File: src/rtl/alu_ctrl_pkg.sv
// ---------------------------------------------------------------------------
// alu_ctrl_pkg
// Shared encodings for the MIPS ALU control unit: alu_op classes from main
// control, R-type func codes, ALU control codes and the mult/div sequencer
// state type.
// ---------------------------------------------------------------------------
package alu_ctrl_pkg;

  // alu_op classes driven by the main control unit
  localparam logic [2:0] OP_RTYPE = 3'b010;
  localparam logic [2:0] OP_ADD_I = 3'b101;
  localparam logic [2:0] OP_AND_I = 3'b100;
  localparam logic [2:0] OP_OR_I  = 3'b110;
  localparam logic [2:0] OP_SUB_B = 3'b001;
  localparam logic [2:0] OP_SUB_X = 3'b111;

  // R-type func field values
  localparam logic [5:0] FN_ADD  = 6'b100000;
  localparam logic [5:0] FN_SUB  = 6'b100010;
  localparam logic [5:0] FN_SLL  = 6'b000000;
  localparam logic [5:0] FN_SRL  = 6'b000010;
  localparam logic [5:0] FN_AND  = 6'b100100;
  localparam logic [5:0] FN_OR   = 6'b100101;
  localparam logic [5:0] FN_SLT  = 6'b101010;
  localparam logic [5:0] FN_MULT = 6'b011000;
  localparam logic [5:0] FN_DIV  = 6'b011010;

  // ALU control codes
  localparam logic [3:0] ALU_AND     = 4'b0000;
  localparam logic [3:0] ALU_OR      = 4'b0001;
  localparam logic [3:0] ALU_ADD     = 4'b0010;
  localparam logic [3:0] ALU_SUB     = 4'b0011;
  localparam logic [3:0] ALU_SLL     = 4'b0100;
  localparam logic [3:0] ALU_SRL     = 4'b0101;
  localparam logic [3:0] ALU_SLT     = 4'b0110;
  localparam logic [3:0] ALU_MULT    = 4'b0111;
  localparam logic [3:0] ALU_DIV     = 4'b1000;
  localparam logic [3:0] ALU_ILLEGAL = 4'b1111;

  // Multi-cycle sequencer states
  typedef enum logic {
    ST_IDLE    = 1'b0,
    ST_MD_BUSY = 1'b1
  } md_state_t;

endpackage

File: src/rtl/alu_ctrl_decode.sv
// ---------------------------------------------------------------------------
// alu_ctrl_decode
// Purely combinational {alu_op, func} -> ALU control code decoder.
// Ports:
//   i_alu_op  : operation class from main control
//   i_func    : R-type func field (ignored unless i_alu_op is R-type)
//   o_code    : ALU control code (ALU_ILLEGAL for unsupported encodings)
//   o_illegal : encoding is unsupported
//   o_is_md   : decoded op is a multi-cycle mult/div
// ---------------------------------------------------------------------------
module alu_ctrl_decode
  import alu_ctrl_pkg::*;
#(
  parameter int OP_W   = 3,
  parameter int FUNC_W = 6,
  parameter int CTRL_W = 4
) (
  input  logic [OP_W-1:0]   i_alu_op,
  input  logic [FUNC_W-1:0] i_func,
  output logic [CTRL_W-1:0] o_code,
  output logic              o_illegal,
  output logic              o_is_md
);

  logic [CTRL_W-1:0] w_code;

  always_comb begin
    w_code = CTRL_W'(ALU_ILLEGAL);
    if (i_alu_op == OP_W'(OP_RTYPE)) begin
      case (i_func)
        FUNC_W'(FN_ADD):  w_code = CTRL_W'(ALU_ADD);
        FUNC_W'(FN_SUB):  w_code = CTRL_W'(ALU_SUB);
        FUNC_W'(FN_SLL):  w_code = CTRL_W'(ALU_SLL);
        FUNC_W'(FN_SRL):  w_code = CTRL_W'(ALU_SRL);
        FUNC_W'(FN_AND):  w_code = CTRL_W'(ALU_AND);
        FUNC_W'(FN_OR):   w_code = CTRL_W'(ALU_OR);
        FUNC_W'(FN_SLT):  w_code = CTRL_W'(ALU_SLT);
        FUNC_W'(FN_MULT): w_code = CTRL_W'(ALU_MULT);
        FUNC_W'(FN_DIV):  w_code = CTRL_W'(ALU_DIV);
        default:          w_code = CTRL_W'(ALU_ILLEGAL);
      endcase
    end else begin
      case (i_alu_op)
        OP_W'(OP_ADD_I): w_code = CTRL_W'(ALU_ADD);
        OP_W'(OP_AND_I): w_code = CTRL_W'(ALU_AND);
        OP_W'(OP_OR_I):  w_code = CTRL_W'(ALU_OR);
        OP_W'(OP_SUB_B): w_code = CTRL_W'(ALU_SUB);
        OP_W'(OP_SUB_X): w_code = CTRL_W'(ALU_SUB);
        default:         w_code = CTRL_W'(ALU_ILLEGAL);
      endcase
    end
  end

  // The illegal code is never produced by a supported encoding, so it doubles
  // as the illegal flag; mult/div codes only come out of the R-type branch.
  assign o_code    = w_code;
  assign o_illegal = (w_code == CTRL_W'(ALU_ILLEGAL));
  assign o_is_md   = (w_code == CTRL_W'(ALU_MULT)) || (w_code == CTRL_W'(ALU_DIV));

endmodule

File: src/rtl/alu_control_seq.sv
// ---------------------------------------------------------------------------
// alu_control_seq
// Registered, valid/ready handshaked ALU control unit with a multi-cycle
// mult/div busy sequencer that back-pressures issue.
// Ports:
//   clk, rst            : clock, asynchronous active-high reset
//   in_valid / in_ready : request handshake (accept on in_valid && in_ready)
//   alu_op, func        : request payload from main control / ID stage
//   out_valid/out_ready : result handshake toward the ALU
//   alu_ctrl, illegal   : registered decode result
//   md_busy             : mult/div occupying the ALU
// ---------------------------------------------------------------------------
module alu_control_seq
  import alu_ctrl_pkg::*;
#(
  parameter int OP_W      = 3,
  parameter int FUNC_W    = 6,
  parameter int CTRL_W    = 4,
  parameter int MD_CYCLES = 4
) (
  input  logic              clk,
  input  logic              rst,
  input  logic              in_valid,
  output logic              in_ready,
  input  logic [OP_W-1:0]   alu_op,
  input  logic [FUNC_W-1:0] func,
  output logic              out_valid,
  input  logic              out_ready,
  output logic [CTRL_W-1:0] alu_ctrl,
  output logic              illegal,
  output logic              md_busy
);

  logic [CTRL_W-1:0] w_code;
  logic              w_illegal;
  logic              w_is_md;
  logic              w_accept;

  logic              r_out_valid;
  logic [CTRL_W-1:0] r_alu_ctrl;
  logic              r_illegal;
  md_state_t         r_state;
  logic [3:0]        r_cnt;

  alu_ctrl_decode #(
    .OP_W   (OP_W),
    .FUNC_W (FUNC_W),
    .CTRL_W (CTRL_W)
  ) u_decode (
    .i_alu_op  (alu_op),
    .i_func    (func),
    .o_code    (w_code),
    .o_illegal (w_illegal),
    .o_is_md   (w_is_md)
  );

  // Issue is blocked while reset is held, while a mult/div occupies the ALU,
  // and while the output register holds a beat the consumer is not taking.
  assign in_ready = !rst && (r_state == ST_IDLE) && (!r_out_valid || out_ready);
  assign w_accept = in_valid && in_ready;

  // Output register: a new accept overwrites the slot even in the cycle it
  // is consumed, so back-to-back issue never leaves a bubble.
  always_ff @(posedge clk or posedge rst) begin
    if (rst) begin
      r_out_valid <= 1'b0;
      r_alu_ctrl  <= '0;
      r_illegal   <= 1'b0;
    end else if (w_accept) begin
      r_out_valid <= 1'b1;
      r_alu_ctrl  <= w_code;
      r_illegal   <= w_illegal;
    end else if (out_ready) begin
      r_out_valid <= 1'b0;
    end
  end

  // Mult/div sequencer: busy for MD_CYCLES cycles starting the edge after
  // acceptance; the counter only ever counts down from MD_CYCLES to zero.
  always_ff @(posedge clk or posedge rst) begin
    if (rst) begin
      r_state <= ST_IDLE;
      r_cnt   <= 4'd0;
    end else begin
      case (r_state)
        ST_IDLE: begin
          if (w_accept && w_is_md && !w_illegal) begin
            r_state <= ST_MD_BUSY;
            r_cnt   <= 4'(MD_CYCLES);
          end
        end
        ST_MD_BUSY: begin
          if (r_cnt == 4'd1) begin
            r_state <= ST_IDLE;
            r_cnt   <= 4'd0;
          end else begin
            r_cnt <= r_cnt - 4'd1;
          end
        end
        default: begin
          r_state <= ST_IDLE;
          r_cnt   <= 4'd0;
        end
      endcase
    end
  end

  assign out_valid = r_out_valid;
  assign alu_ctrl  = r_alu_ctrl;
  assign illegal   = r_illegal;
  assign md_busy   = (r_state == ST_MD_BUSY);

endmodule

File: config.mk
export PLATFORM = ihp-sg13g2
export DESIGN_NAME = alu_control_seq
export DESIGN_NICKNAME = d
export VERILOG_FILES = /design/src/rtl/alu_ctrl_pkg.sv /design/src/rtl/alu_ctrl_decode.sv /design/src/rtl/alu_control_seq.sv
export SDC_FILE = /design/constraint.sdc
export NUM_CORES = 1
export LEC_CHECK = 0
export ABC_AREA = 0
export BUFFER_PORTS_ARGS = -buffer_cell sg13g2_buf_4
export CAP_MARGIN = 20
export CORE_AREA = 20 20 83 86
export DETAILED_ROUTE_END_ITERATION = 8
export DIE_AREA = 0 0 103 106
export PLACE_DENSITY_LB_ADDON = 0.05
export SLEW_MARGIN = 15
export SYNTH_ARGS = -nofsm -noshare
export SYNTH_HDL_FRONTEND = slang
export SYNTH_SLANG_ARGS = --single-unit
export TNS_END_PERCENT = 20
File: constraint.sdc
create_clock -name clk -period 3.3 [get_ports clk]
set_input_delay 0.495 -clock clk [delete_from_list [all_inputs] [get_ports clk]]
set_output_delay 0.495 -clock clk [all_outputs]
set_load 0.05 [all_outputs]
=== After elaboration in Yosys (flattened, before gate mapping) ===
Index checks and enable logic that the tools add are counted.

* Input bits: 13
* Flip-flop bits (word level): 11
* Logic and storage cells: 50
* Output and inout port bits: 8

* Add/subtract/negate cells: 1
* Reduce and logical (&&, ||, !) cells: 13
* Bitwise gates (word level): 1
* Equality and inequality tests: 19
* Mux-type cells: 11

{| class="wikitable"
|+ Operator list
! operator !! number
|-
| 4-bit case mux with 9 select lines || 1
|-
| 6-bit equality test (second input constant) || 5
|-
| 4-bit case mux with 4 select lines || 1
|-
| 3-bit equality test (second input constant) || 4
|-
| 6-bit by 5-bit equality test with 1-bit output (second input constant) || 2
|-
| 4-bit 2-to-1 mux || 3
|-
| 4-bit equality test (second input constant) || 2
|-
| 4-bit case mux with 2 select lines || 1
|-
| 6-bit by 2-bit equality test with 1-bit output (second input constant) || 1
|-
| 6-bit logical NOT || 1
|-
| 1-bit logical AND || 5
|-
| 4-bit by 1-bit equality test with 1-bit output (second input constant) || 1
|-
| 4-bit by 3-bit equality test with 1-bit output (second input constant) || 1
|-
| 1-bit 2-to-1 mux || 4
|-
| 4-bit by 1-bit subtractor with 4-bit output (second input constant) || 1
|-
| 3-bit by 1-bit equality test with 1-bit output (second input constant) || 1
|-
| 3-bit by 2-bit equality test with 1-bit output (second input constant) || 1
|-
| 1-bit logical NOT || 3
|-
| 1-bit logical OR || 2
|-
| 2-bit by 1-bit != test with 1-bit output (second input constant) || 1
|-
| 1-bit case mux with 2 select lines || 1
|-
| 2-bit nonzero test || 1
|-
| 2-bit OR reduction || 1
|-
| 1-bit NOT || 1
|}

=== Longest topological paths before layout ===
Gate-level depths: netlist (run 1).

* Word-level depth: 10
* Gate-level depth with buffers: 7
* Gate-level depth less buffers: 6

=== Modules after synthesis ===
A second synthesis (run 1) with hierarchy kept.

* Cells, all modules: 92
* Area total of the unflattened synthesis: 1364.4 um^2

{| class="wikitable"
|+ Modules (own cells, without submodules)
! module !! cells each !! sequential area each (um^2) !! instances !! area an instance (um^2)
|-
| alu_control_seq || 49 || 538.9 || 1 || 952.6
|-
| alu_ctrl_decode || 43 || 0.0 || 1 || 411.8
|}

=== Worst setup path after synthesis (run 1) ===
No wires, ideal clock.

* Path kind: input to output
* Start: input rst
* End: output in_ready
* Stages on the path: 2
* Required time: 2.805 ns
* Buffers on the path: 0
* Path slack: 1.805 ns
* Arrival time: 1.000 ns
* Cells stage by stage: inv_1 > and3_1

* Cells in the longest elaborated chain, start to end: 3

{| class="wikitable"
|+ RTL lines
! element !! line !! text
|-
| start, declared || alu_control_seq.sv:22 || <nowiki>input logic rst,</nowiki>
|-
| 1-bit logical NOT (no line) || n/a ||
|-
| 1-bit logical AND (2 in series) || alu_control_seq.sv:59 || <nowiki>assign in_ready = !rst && (r_state == ST_IDLE) && (!r_out_valid || out_ready);</nowiki>
|-
| end, declared || alu_control_seq.sv:24 || <nowiki>output logic in_ready,</nowiki>
|}

Every way passes these cells.

=== Final worst setup path (run 1) ===
Same ends and word-level chain as after synthesis.

==> summary.txt, run 1 <==
Yosys
  – Main synth FF type: sg13g2_dfrbpq_1
  – Library cell with the largest summed area after synthesis: sg13g2_dfrbpq_1
  – Cells taking the most area after synthesis: sg13g2_dfrbpq_1 (38%), sg13g2_a21oi_1 (6.4%), sg13g2_a21o_1 (5.4%)
  – Yosys cell types: 23
  – Area share of the largest cell type after synthesis: 38.1%
  – Yosys synthesis warning count: 1
  – Mean cell area of the mapped netlist: ~14 sq um
  – Post-synthesis cell area: 1420 sq um
  – Number of instances in the synthesized netlist: 100
  – Sequential fraction of the synthesis area: around two fifths
  – Synth Net Count: 113
  – Synthesis-stage register bit count: 11

CTS
  – Clock tree from TritonCTS: built
  – Clock insertion delay at the later pin of the skew report: 170 ps
  – Buffers inserted during post-CTS setup optimization: 0
  – Resized Gates After CTS: 0
  – Maximum clock insertion buffer count: 2
  – Number of CTS-inserted buffers: 3
  – Root cell of the clock tree: sg13g2_buf_2
  – CTS H-Tree Depth: 1
  – Number of buffers inserted by hold repair at cts: 0
  – Clock slew seen by the registers of the worst setup and hold paths: 70 ps
  – Clock Sinks: 11

STA
  – Final critical-path required period: ~1400 ps
  – Number of setup violations in the final report: 0
  – Share of the cycle needed by the critical path after routing: a little over two fifths
  – Final-report hold violation count: 0
  – Clock skew after layout: 7.34 ps
  – Fin. max-slew vios: 0
  – Pins over their fanout limit: 0
  – Pin slew with the least headroom to its limit: 223 ps
  – Post-route setup TNS: 0 ps
  – Tightest slew margin relative to the limit: between 90 and 100%
  – Final WS setup: 1870 ps
  – Setup repair after global routing missed its margin: false
  – Max Clk Rate: about 0.70 GHz
  – Final Hold Slack: 295 ps

Status
  – Run status: finished, final reports clean

Route
  – Post-route antenna net violation count: 0
  – Sum of Metal3 wire segment lengths after detailed routing: 1.27 mm
  – Total number of vias: 769
  – Initial DRC count: 48
  – Routed len/inst: 22.8 um
  – Routed vias/inst: 6.15
  – Detailed Routing Iterations Pass 1: 4
  – Post-detailed-routing wire length: about 2.8 mm
  – Total routed wire length on the Metal2 layer: roughly 1.6 mm
  – WL Metal4: 4 um
  – DRC violations left: 0

Critical path
  – Worst Setup Path Type: in2out
  – Family with the most delay on the worst path: buffers and inverters
  – Worst reg2reg setup slack: roughly 2200 ps
  – Slowest cell delay on critical path: roughly 150 ps
  – Element type at the critical path start: input pin
  – Max FO, Critical Path: 6
  – Worst Path Arrival: 930 ps
  – Ordered cell list for the critical path: buf_4 > inv_1 > and3_1 > buf_4
  – RR Startpoint: md_busy$_DFF_PP0_
  – Crit path max-delay cell type: sg13g2_and3_1
  – Critical path depth: 4
  – Critical path's most frequent cell: sg13g2_buf_4
  – Required time at the endpoint of the critical path: around 2800 ps
  – R2r endpoint: alu_ctrl[3]$_DFFE_PP0P_
  – Worst reg-to-reg path cell count: 5
  – Endpoint type of the worst setup path: output pin
  – Buf/Inv on CP: 3

Floorplan
  – Starting utilization of the core area: a little under two fifths
  – Die outline area: 10900 sq um
  – Number of ports placed on the die boundary: 21
  – Total number of tap cells: 0
  – Number of placement rows: 16
  – Die outline width: 103 um
  – Die outline height: 106 um
  – Core footprint: 3770 sq um

Finish
  – Final design utilization: 46.3%
  – Final Instance Area: about 1700 sq um
  – Count of inserted antenna diode cells: 0
  – Net total in the final layout: 139
  – Area delta synth->final: 23.3%
  – Fraction of final layout cells with drive strength greater than 1: 21.6%

Placed design
  – Buffers on Ports: 20
  – Dpl cell area: about 1700 sq um
  – Final RePlAce weighted congestion: 0.515
  – Worst slack at placement: 1700 ps
  – Post-DP HPWL: 2.36 mm

Pwr
  – Sequential share of power: around 51%
  – NetSw: 0.196 mW
  – Share of power burned in combinational logic: approximately 40%
  – Cell internal pwr: 0.388 mW
  – Peak supply drop: around 3.2 mV
  – Leakage power: 135 nW
  – Clk pwr share: 8.2%
  – Power density over the cells: 335 nW/um^2
  – Sw Ratio: 33.6%

GRT
  – Remaining global-route overflow: 0
  – Global-route wire length before repair: 4.63 mm
  – Pin count of the biggest net entering global routing: 9
  – All-layer global routing usage: under 10%
  – Vias in the first global route: 784
  – Initial antenna violation count: 0

Flow run
  – # Max-Cap Violations: 0

Min path
  – Hold Crit Class: reg2reg
  – Launch point of the worst hold path: illegal$_DFFE_PP0P_
  – Min-Delay Path Depth: 2
  – Hold worst-path end: illegal$_DFFE_PP0P_
state kept, by name, indices dropped and copies added, names as in the netlist:
register   cells
illegal        1
out_valid      1
alu_ctrl       4
r_cnt          4
md_busy        1
stage by stage:
| stage | instances | total power [mW] |
|---|---|---|
| after floorplan | 100 | 0.455 |
| after global placement | 121 | 0.541 |
| after detailed placement | 121 | 0.543 |
| after CTS | 125 | 0.590 |
| after global routing | 125 | 0.619 |
| final | 125 | 0.584 |
per-layer routing:
metal	share of wire (%)	vias to the layer above	GRT usage, %
Metal3	45	2	5.89
Metal1	-	414	-
Metal2	55	353	10.0
Metal5	0	-	0
Metal4	0.14	0	0
kinds of logic after synthesis:
kind of cell              synth area share (%)
AOI/OAI and AO/OA                         19.7
xor gates and xnor gates                  1.03
buffers and inverters                     2.82
DFF                                       38.1
muxes                                     5.26
and+or+nand+nor                           33.1
worst max path at each step:
| stage | slack (ps) | end | start |
|---|---|---|---|
| floorplan | 1810 | in_ready | rst |
| global placement | 1680 | md_busy$_DFF_PP0_ | func[5] |
| detailed placement | 1700 | md_busy$_DFF_PP0_ | func[5] |
| CTS | 1870 | md_busy$_DFF_PP0_ | func[5] |
| global route | 1820 | md_busy$_DFF_PP0_ | func[5] |
| finish | 1870 | in_ready | rst |
Yosys cell counts (2+ instances only):
cell type and n:
sg13g2_nor2b_2 3, sg13g2_a21o_1 6, sg13g2_inv_1 6, sg13g2_a21oi_1 10, sg13g2_nand2b_1 6, sg13g2_and3_1 2, sg13g2_mux2_1 3, sg13g2_a221oi_1 2
sg13g2_o21ai_1 8, sg13g2_nand3_1 5, sg13g2_and2_1 4, sg13g2_dfrbpq_1 11, sg13g2_nand3b_1 2, sg13g2_nand2_1 8, sg13g2_nor2_1 7, sg13g2_nor2b_1 3
sg13g2_or3_1 2, sg13g2_nand4_1 5, sg13g2_or2_1 3
power by group through the flow:
stage	Sequential (mW)	Clock [mW]	Combinational, mW
3_3_place_gp	0.299	0	0.242
4_1_cts	0.297	0.0488	0.244
5_1_grt	0.302	0.0554	0.261
3_5_place_dp	0.300	0	0.243
6_report	0.296	0.0478	0.240
2_1_floorplan	0.354	0	0.101
worst min-delay path: stages (launching register included):
cell and delay (ps):
sg13g2_dfrbpq_1 200, sg13g2_nand2_1 40, sg13g2_o21ai_1 40
cell type report:
type,instances,area [sq um]
clock buffers,3,27.2
clock inverters,1,5.44
fillers,240,2030
inverters,6,32.7
multi-input cells,82,836
flip-flops and latches,11,539
repair buffers,22,305
placed cells by master, fill, tap and decap left out, types with 4 or more instances in the layout:
master           instances
sg13g2_nor2_1            7
sg13g2_buf_4            20
sg13g2_nand2_1           8
sg13g2_nand4_1           5
sg13g2_nand3_1           5
sg13g2_a21o_1            6
sg13g2_dfrbpq_1         11
sg13g2_inv_1             7
sg13g2_o21ai_1           8
sg13g2_a21oi_1          10
sg13g2_and2_1            4
sg13g2_nand2b_1          6
Power figures use the tool's default switching activity.
==> inputs of run 2 (changes only) <==
==> constraint.sdc (replaced) <==
create_clock -name clk -period 1.45 [get_ports clk]
set_input_delay 0.2175 -clock clk [delete_from_list [all_inputs] [get_ports clk]]
set_output_delay 0.2175 -clock clk [all_outputs]
set_load 0.05 [all_outputs]
==> summary.txt, run 2 (synthesis gave the netlist of run 1 again) <==
Status
  – Run status: finished, final reports clean

Route
  – Total routed wire length on the Metal2 layer: 1.52 mm
  – Highest routing layer actually used: Metal4
  – Routed len/inst: approximately 22 um
  – WL Metal4: ~19 um
  – Total number of vias: approximately 730
  – Initial DRC count: 43
  – Sum of Metal3 wire segment lengths after detailed routing: 1.23 mm
  – Routed vias/inst: 5.86
  – Post-route antenna net violation count: 0
  – Detailed Routing Iterations Pass 1: 4
  – DRC violations left: 0
  – Post-detailed-routing wire length: roughly 2.8 mm

Finish
  – Commonest cells after routing, fill and taps aside: sg13g2_buf_4 (20), sg13g2_dfrbpq_1 (11), sg13g2_a21oi_1 (10)
  – Count of inserted antenna diode cells: 0
  – Area delta synth->final: 23.3%
  – Fill cell total of the finished layout: 244
  – Sequential cell area: about 540 sq um
  – Leading cell type in the layout, fill and taps excluded: sg13g2_buf_4
  – Fraction of final layout cells with drive strength greater than 1: 21.6%
  – Net total in the final layout: 139
  – Multi-input combinational cell area: between 800 and 900 sq um

CTS
  – CTS H-Tree Depth: 1
  – Maximum clock insertion buffer count: 2
  – Resized Gates After CTS: 0
  – Clock insertion delay at the later pin of the skew report: around 170 ps
  – Buffers inserted during post-CTS setup optimization: 0
  – Clock slew seen by the registers of the worst setup and hold paths: 70 ps
  – Clock tree from TritonCTS: built
  – Clock Sinks: 11
  – Number of CTS-inserted buffers: 3
  – Number of buffers inserted by hold repair at cts: 0
  – Root cell of the clock tree: sg13g2_buf_2

Critical path
  – Worst Path Arrival: 1190 ps
  – Slowest cell delay on critical path: 230 ps
  – Max FO, Critical Path: 5
  – Crit path max-delay cell type: sg13g2_a221oi_1
  – Required time at the endpoint of the critical path: 1480 ps
  – Worst reg-to-reg path cell count: 5
  – Ordered cell list for the critical path: buf_4 > nor2b_2 > nand4_1 > and2_1 > a221oi_1 > a21oi_1 > o21ai_1
  – Worst Setup Path Type: in2reg
  – R2r endpoint: alu_ctrl[2]$_DFFE_PP0P_
  – Buf/Inv on CP: 1
  – Element type at the critical path start: input pin
  – Family with the most delay on the worst path: compound AO/OA/AOI/OAI gates
  – Endpoint type of the worst setup path: flip-flop
  – Worst reg2reg setup slack: approximately 360 ps
  – RR Startpoint: md_busy$_DFF_PP0_
  – Critical path depth: 7

GRT
  – Vias in the first global route: approximately 790
  – Pin count of the biggest net entering global routing: 9
  – Global-route wire length before repair: 4.73 mm
  – Initial antenna violation count: 0
  – Remaining global-route overflow: 0
  – All-layer global routing usage: under 10%

Floorplan
  – Core footprint: 3770 sq um
  – Die outline width: 103 um
  – Number of ports placed on the die boundary: 21
  – Number of placement rows: 16
  – Starting utilization of the core area: 37.5%
  – Die outline area: 10900 sq um
  – Die outline height: ~110 um
  – Total number of tap cells: 0

STA
  – Pin slew with the least headroom to its limit: 234 ps
  – Fin. max-slew vios: 0
  – Max Clk Rate: 0.866 GHz
  – Setup repair after global routing missed its margin: false
  – Clock skew after layout: roughly 7 ps
  – Final critical-path required period: 1160 ps
  – Share of the cycle needed by the critical path after routing: 79.7%
  – Pins over their fanout limit: 0
  – Post-route setup TNS: 0 ps
  – Final-report hold violation count: 0
  – Final Hold Slack: 275 ps
  – Number of setup violations in the final report: 0
  – Tightest slew margin relative to the limit: 90.7%

Min path
  – Min-Delay Path Depth: 3
  – Hold worst-path end: out_valid$_DFFE_PP0P_
  – Launch point of the worst hold path: out_ready
  – Hold Crit Class: in2reg

Placed design
  – Final RePlAce weighted congestion: 0.515
  – Buffers on Ports: 20
  – Post-DP HPWL: 2.32 mm

Pwr
  – Leakage power: 134 nW
  – Power density over the cells: about 760 nW/um^2
  – Peak supply drop: 3.48 mV

Flow run
  – # Max-Cap Violations: 0
-- run 2: cell counts in the layout (fill, tap and decap cells not counted) --
No cell type changed its count.
-- run 2: cell type report --
type | count | area share, %
clock buffers | 3 | 1.56
clock inverters | 1 | 0.312
inverters | 6 | 1.87
multi-input cells | 82 | 47.9
flip-flops and latches | 11 | 30.9
repair buffers | 22 | 17.5
-- run 2: stage by stage --
stage | worst slack, ps | utilization (%) | instance area, sq um | power, mW | instances
final | 295 | 46.3 | 1750 | 1.33 | 125
after global routing | 244 | 46.3 | 1750 | 1.42 | 125
after CTS | 297 | 46.3 | 1750 | 1.34 | 125
after detailed placement | 126 | 45.4 | 1710 | 1.24 | 121
after global placement | 107 | 45.4 | 1710 | 1.23 | 121
after floorplan | 296 | - | 1420 | 1.04 | 100
-- run 2: how the worst max path moves through the flow --
stage                                 to  startpoint
floorplan           r_cnt[0]$_DFFE_PP0P_         rst
global placement       md_busy$_DFF_PP0_     func[5]
detailed placement     md_busy$_DFF_PP0_     func[5]
CTS                    md_busy$_DFF_PP0_     func[5]
global route           md_busy$_DFF_PP0_     func[5]
finish                 md_busy$_DFF_PP0_     func[5]
-- run 2: routing by layer --
metal   GRT usage [%]  vias up
Metal1              -      415
Metal2           10.3      311
Metal3           5.96        6
Metal4              0        0
Metal5              0        -
-- run 2: power breakdown --
part           internal, mW  total, mW  switching (mW)
Combinational         0.239      0.547           0.308
Sequential            0.600      0.673          0.0736
Clock                0.0435      0.107          0.0634
Total                 0.883       1.33           0.445
-- run 2: tightest hold or removal path, delay by kind of cell --
family	cells	cell delay, ps
buffers and inverters	1	60
AND/OR/NAND/NOR	2	130
==> inputs of run 3 (changes only) <==
==> constraint.sdc (replaced) <==
create_clock -name clk -period 1.1 [get_ports clk]
set_input_delay 0.165 -clock clk [delete_from_list [all_inputs] [get_ports clk]]
set_output_delay 0.165 -clock clk [all_outputs]
set_load 0.05 [all_outputs]
==> summary.txt, run 3 (synthesis gave the netlist of run 1 again) <==
Pwr
  – Power density over the cells: between 900 and 1000 nW/um^2
  – Clk pwr share: 7.9%
  – Sequential share of power: 50.3%
  – Sw Ratio: 32.7%
  – NetSw: 0.576 mW
  – Cell internal pwr: 1.19 mW
  – Share of power burned in combinational logic: 41.7%
  – Leakage power: 123 nW
  – Peak supply drop: 9.08 mV

Floorplan
  – Die outline height: 106 um
  – Number of placement rows: 16
  – Total number of tap cells: 0
  – Die outline width: around 100 um
  – Core footprint: 3770 sq um
  – Die outline area: 10900 sq um
  – Starting utilization of the core area: 37.5%
  – Number of ports placed on the die boundary: 21

CTS
  – Root cell of the clock tree: sg13g2_buf_2
  – Maximum clock insertion buffer count: 2
  – Clock insertion delay at the later pin of the skew report: 170 ps
  – Number of buffers inserted by hold repair at cts: 0
  – Buffers inserted during post-CTS setup optimization: 0
  – Resized Gates After CTS: 0
  – Clock slew seen by the registers of the worst setup and hold paths: 70 ps
  – Clock tree from TritonCTS: built
  – CTS H-Tree Depth: 1
  – Clock Sinks: 11
  – Number of CTS-inserted buffers: 3

Critical path
  – Family with the most delay on the worst path: compound AO/OA/AOI/OAI gates
  – Buf/Inv on CP: 1
  – Ordered cell list for the critical path: buf_4 > nor2b_2 > nand4_1 > and2_1 > a221oi_1 > a21o_1 > a21oi_1
  – Crit path max-delay cell type: sg13g2_a221oi_1
  – R2r endpoint: alu_ctrl[3]$_DFFE_PP0P_
  – RR Startpoint: out_valid$_DFFE_PP0P_
  – Critical Path Source: func[5]
  – Slowest cell delay on critical path: 220 ps
  – Max FO, Critical Path: 5
  – Critical path depth: 7
  – Worst reg2reg setup slack: ~140 ps
  – Worst reg-to-reg path cell count: 5
  – Endpoint type of the worst setup path: flip-flop
  – Worst Setup Path Type: in2reg
  – Destination of the critical timing path: r_cnt[1]$_DFFE_PP0P_
  – Element type at the critical path start: input pin
  – Required time at the endpoint of the critical path: 1150 ps
  – Worst Path Arrival: 1070 ps

Finish
  – Net total in the final layout: 166
  – Multi-input combinational cell area: 836 sq um
  – Fraction of final layout cells with drive strength greater than 1: 19.7%
  – Sequential cell area: 541 sq um
  – Final design utilization: 51.6%
  – Leading cell type in the layout, fill and taps excluded: sg13g2_buf_1
  – Fill cell total of the finished layout: around 230
  – Commonest cells after routing, fill and taps aside: sg13g2_buf_1 (28), sg13g2_buf_4 (20), sg13g2_a21oi_1 (10), sg13g2_dfrbpq_1 (10)
  – Count of inserted antenna diode cells: 0
  – Area delta synth->final: 37.6%

Route
  – Initial DRC count: 30
  – Post-detailed-routing wire length: 2.88 mm
  – Routed len/inst: 18.9 um
  – Routed vias/inst: 5.36
  – Total number of vias: 814
  – Post-route antenna net violation count: 0
  – DRC violations left: 0
  – Detailed Routing Iterations Pass 1: 3

Status
  – Run status: finished, final reports clean

Placed design
  – Buffers on Ports: 20
  – Final RePlAce weighted congestion: 0.494
  – Post-DP HPWL: 2.51 mm

STA
  – Clock skew after layout: roughly 4.8 ps
  – Max Clk Rate: 0.984 GHz
  – Tightest slew margin relative to the limit: 91.2%
  – Setup repair after global routing missed its margin: false
  – Number of setup violations in the final report: 0
  – Final-report hold violation count: 0
  – Final critical-path required period: 1020 ps
  – Pin slew with the least headroom to its limit: 221 ps
  – Pins over their fanout limit: 0
  – Fin. max-slew vios: 0
  – Share of the cycle needed by the critical path after routing: just over 90%
  – Final Hold Slack: between 200 and 250 ps

GRT
  – All-layer global routing usage: 3.93%
  – Pin count of the biggest net entering global routing: 9
  – Global-route wire length before repair: 4.67 mm
  – Initial antenna violation count: 0
  – Remaining global-route overflow: 0
  – Vias in the first global route: 844

Min path
  – Hold Crit Class: in2reg
  – Min-Delay Path Depth: 3

Flow run
  – # Max-Cap Violations: 0
-- run 3: cell types whose count changed in the layout (fill, tap and decap cells not counted) --
cell / delta
sg13g2_buf_2: +1
sg13g2_dfrbpq_2: +1
sg13g2_dfrbpq_1: -1
sg13g2_inv_2: +1
sg13g2_buf_1: +26
sg13g2_inv_1: -1
-- run 3: worst min-delay path by stage --
stage,start,end,slack (ps)
finish,alu_op[0],alu_ctrl[1]$_DFFE_PP0P_,230
global placement,alu_ctrl[1]$_DFFE_PP0P_,alu_ctrl[1]$_DFFE_PP0P_,270
floorplan,out_ready,out_valid$_DFFE_PP0P_,310
global route,out_ready,out_valid$_DFFE_PP0P_,230
CTS,out_ready,out_valid$_DFFE_PP0P_,220
detailed placement,illegal$_DFFE_PP0P_,illegal$_DFFE_PP0P_,280
-- run 3: layout make-up --
cell class	instances	area share (%)
Timing Repair Buffer	49	25.8
Clock buffer	3	1.40
Clock inverter	1	0.280
Sequential cell	11	27.8
Multi-Input combinational cell	82	43.0
Inverter	6	1.77
-- run 3: worst min-delay path, stage by stage --
cell and delay [ps]:
sg13g2_buf_4 70, sg13g2_o21ai_1 90, sg13g2_o21ai_1 50
-- run 3: through the flow --
stage / instances / instance area, sq um / power (mW) / setup WS, ps / TNS, ps
global placement: 148 / 1910 / 1.64 / -70.4 / -361
detailed placement: 148 / 1910 / 1.65 / -72.6 / -424
CTS: 152 / 1950 / 1.78 / 111 / 0
global route: 152 / 1950 / 1.87 / 10.8 / 0
floorplan: 100 / 1420 / 1.37 / 17.3 / 0
finish: 152 / 1950 / 1.76 / 83.8 / 0
-- run 3: layer usage --
layer	track usage, %	wire length, um	vias up
Metal1	-	-	470
Metal2	10.2	1550	338
Metal3	6.16	1280	6
Metal4	0	48	0
Metal5	0	0	-
-- run 3: power by group through the flow --
stage	Sequential, mW	Clock, mW	Combinational, mW
floorplan	1.07	0	0.302
global placement	0.902	0	0.739
detailed placement	0.904	0	0.742
CTS	0.892	0.146	0.747
global route	0.906	0.161	0.798
finish	0.886	0.140	0.736
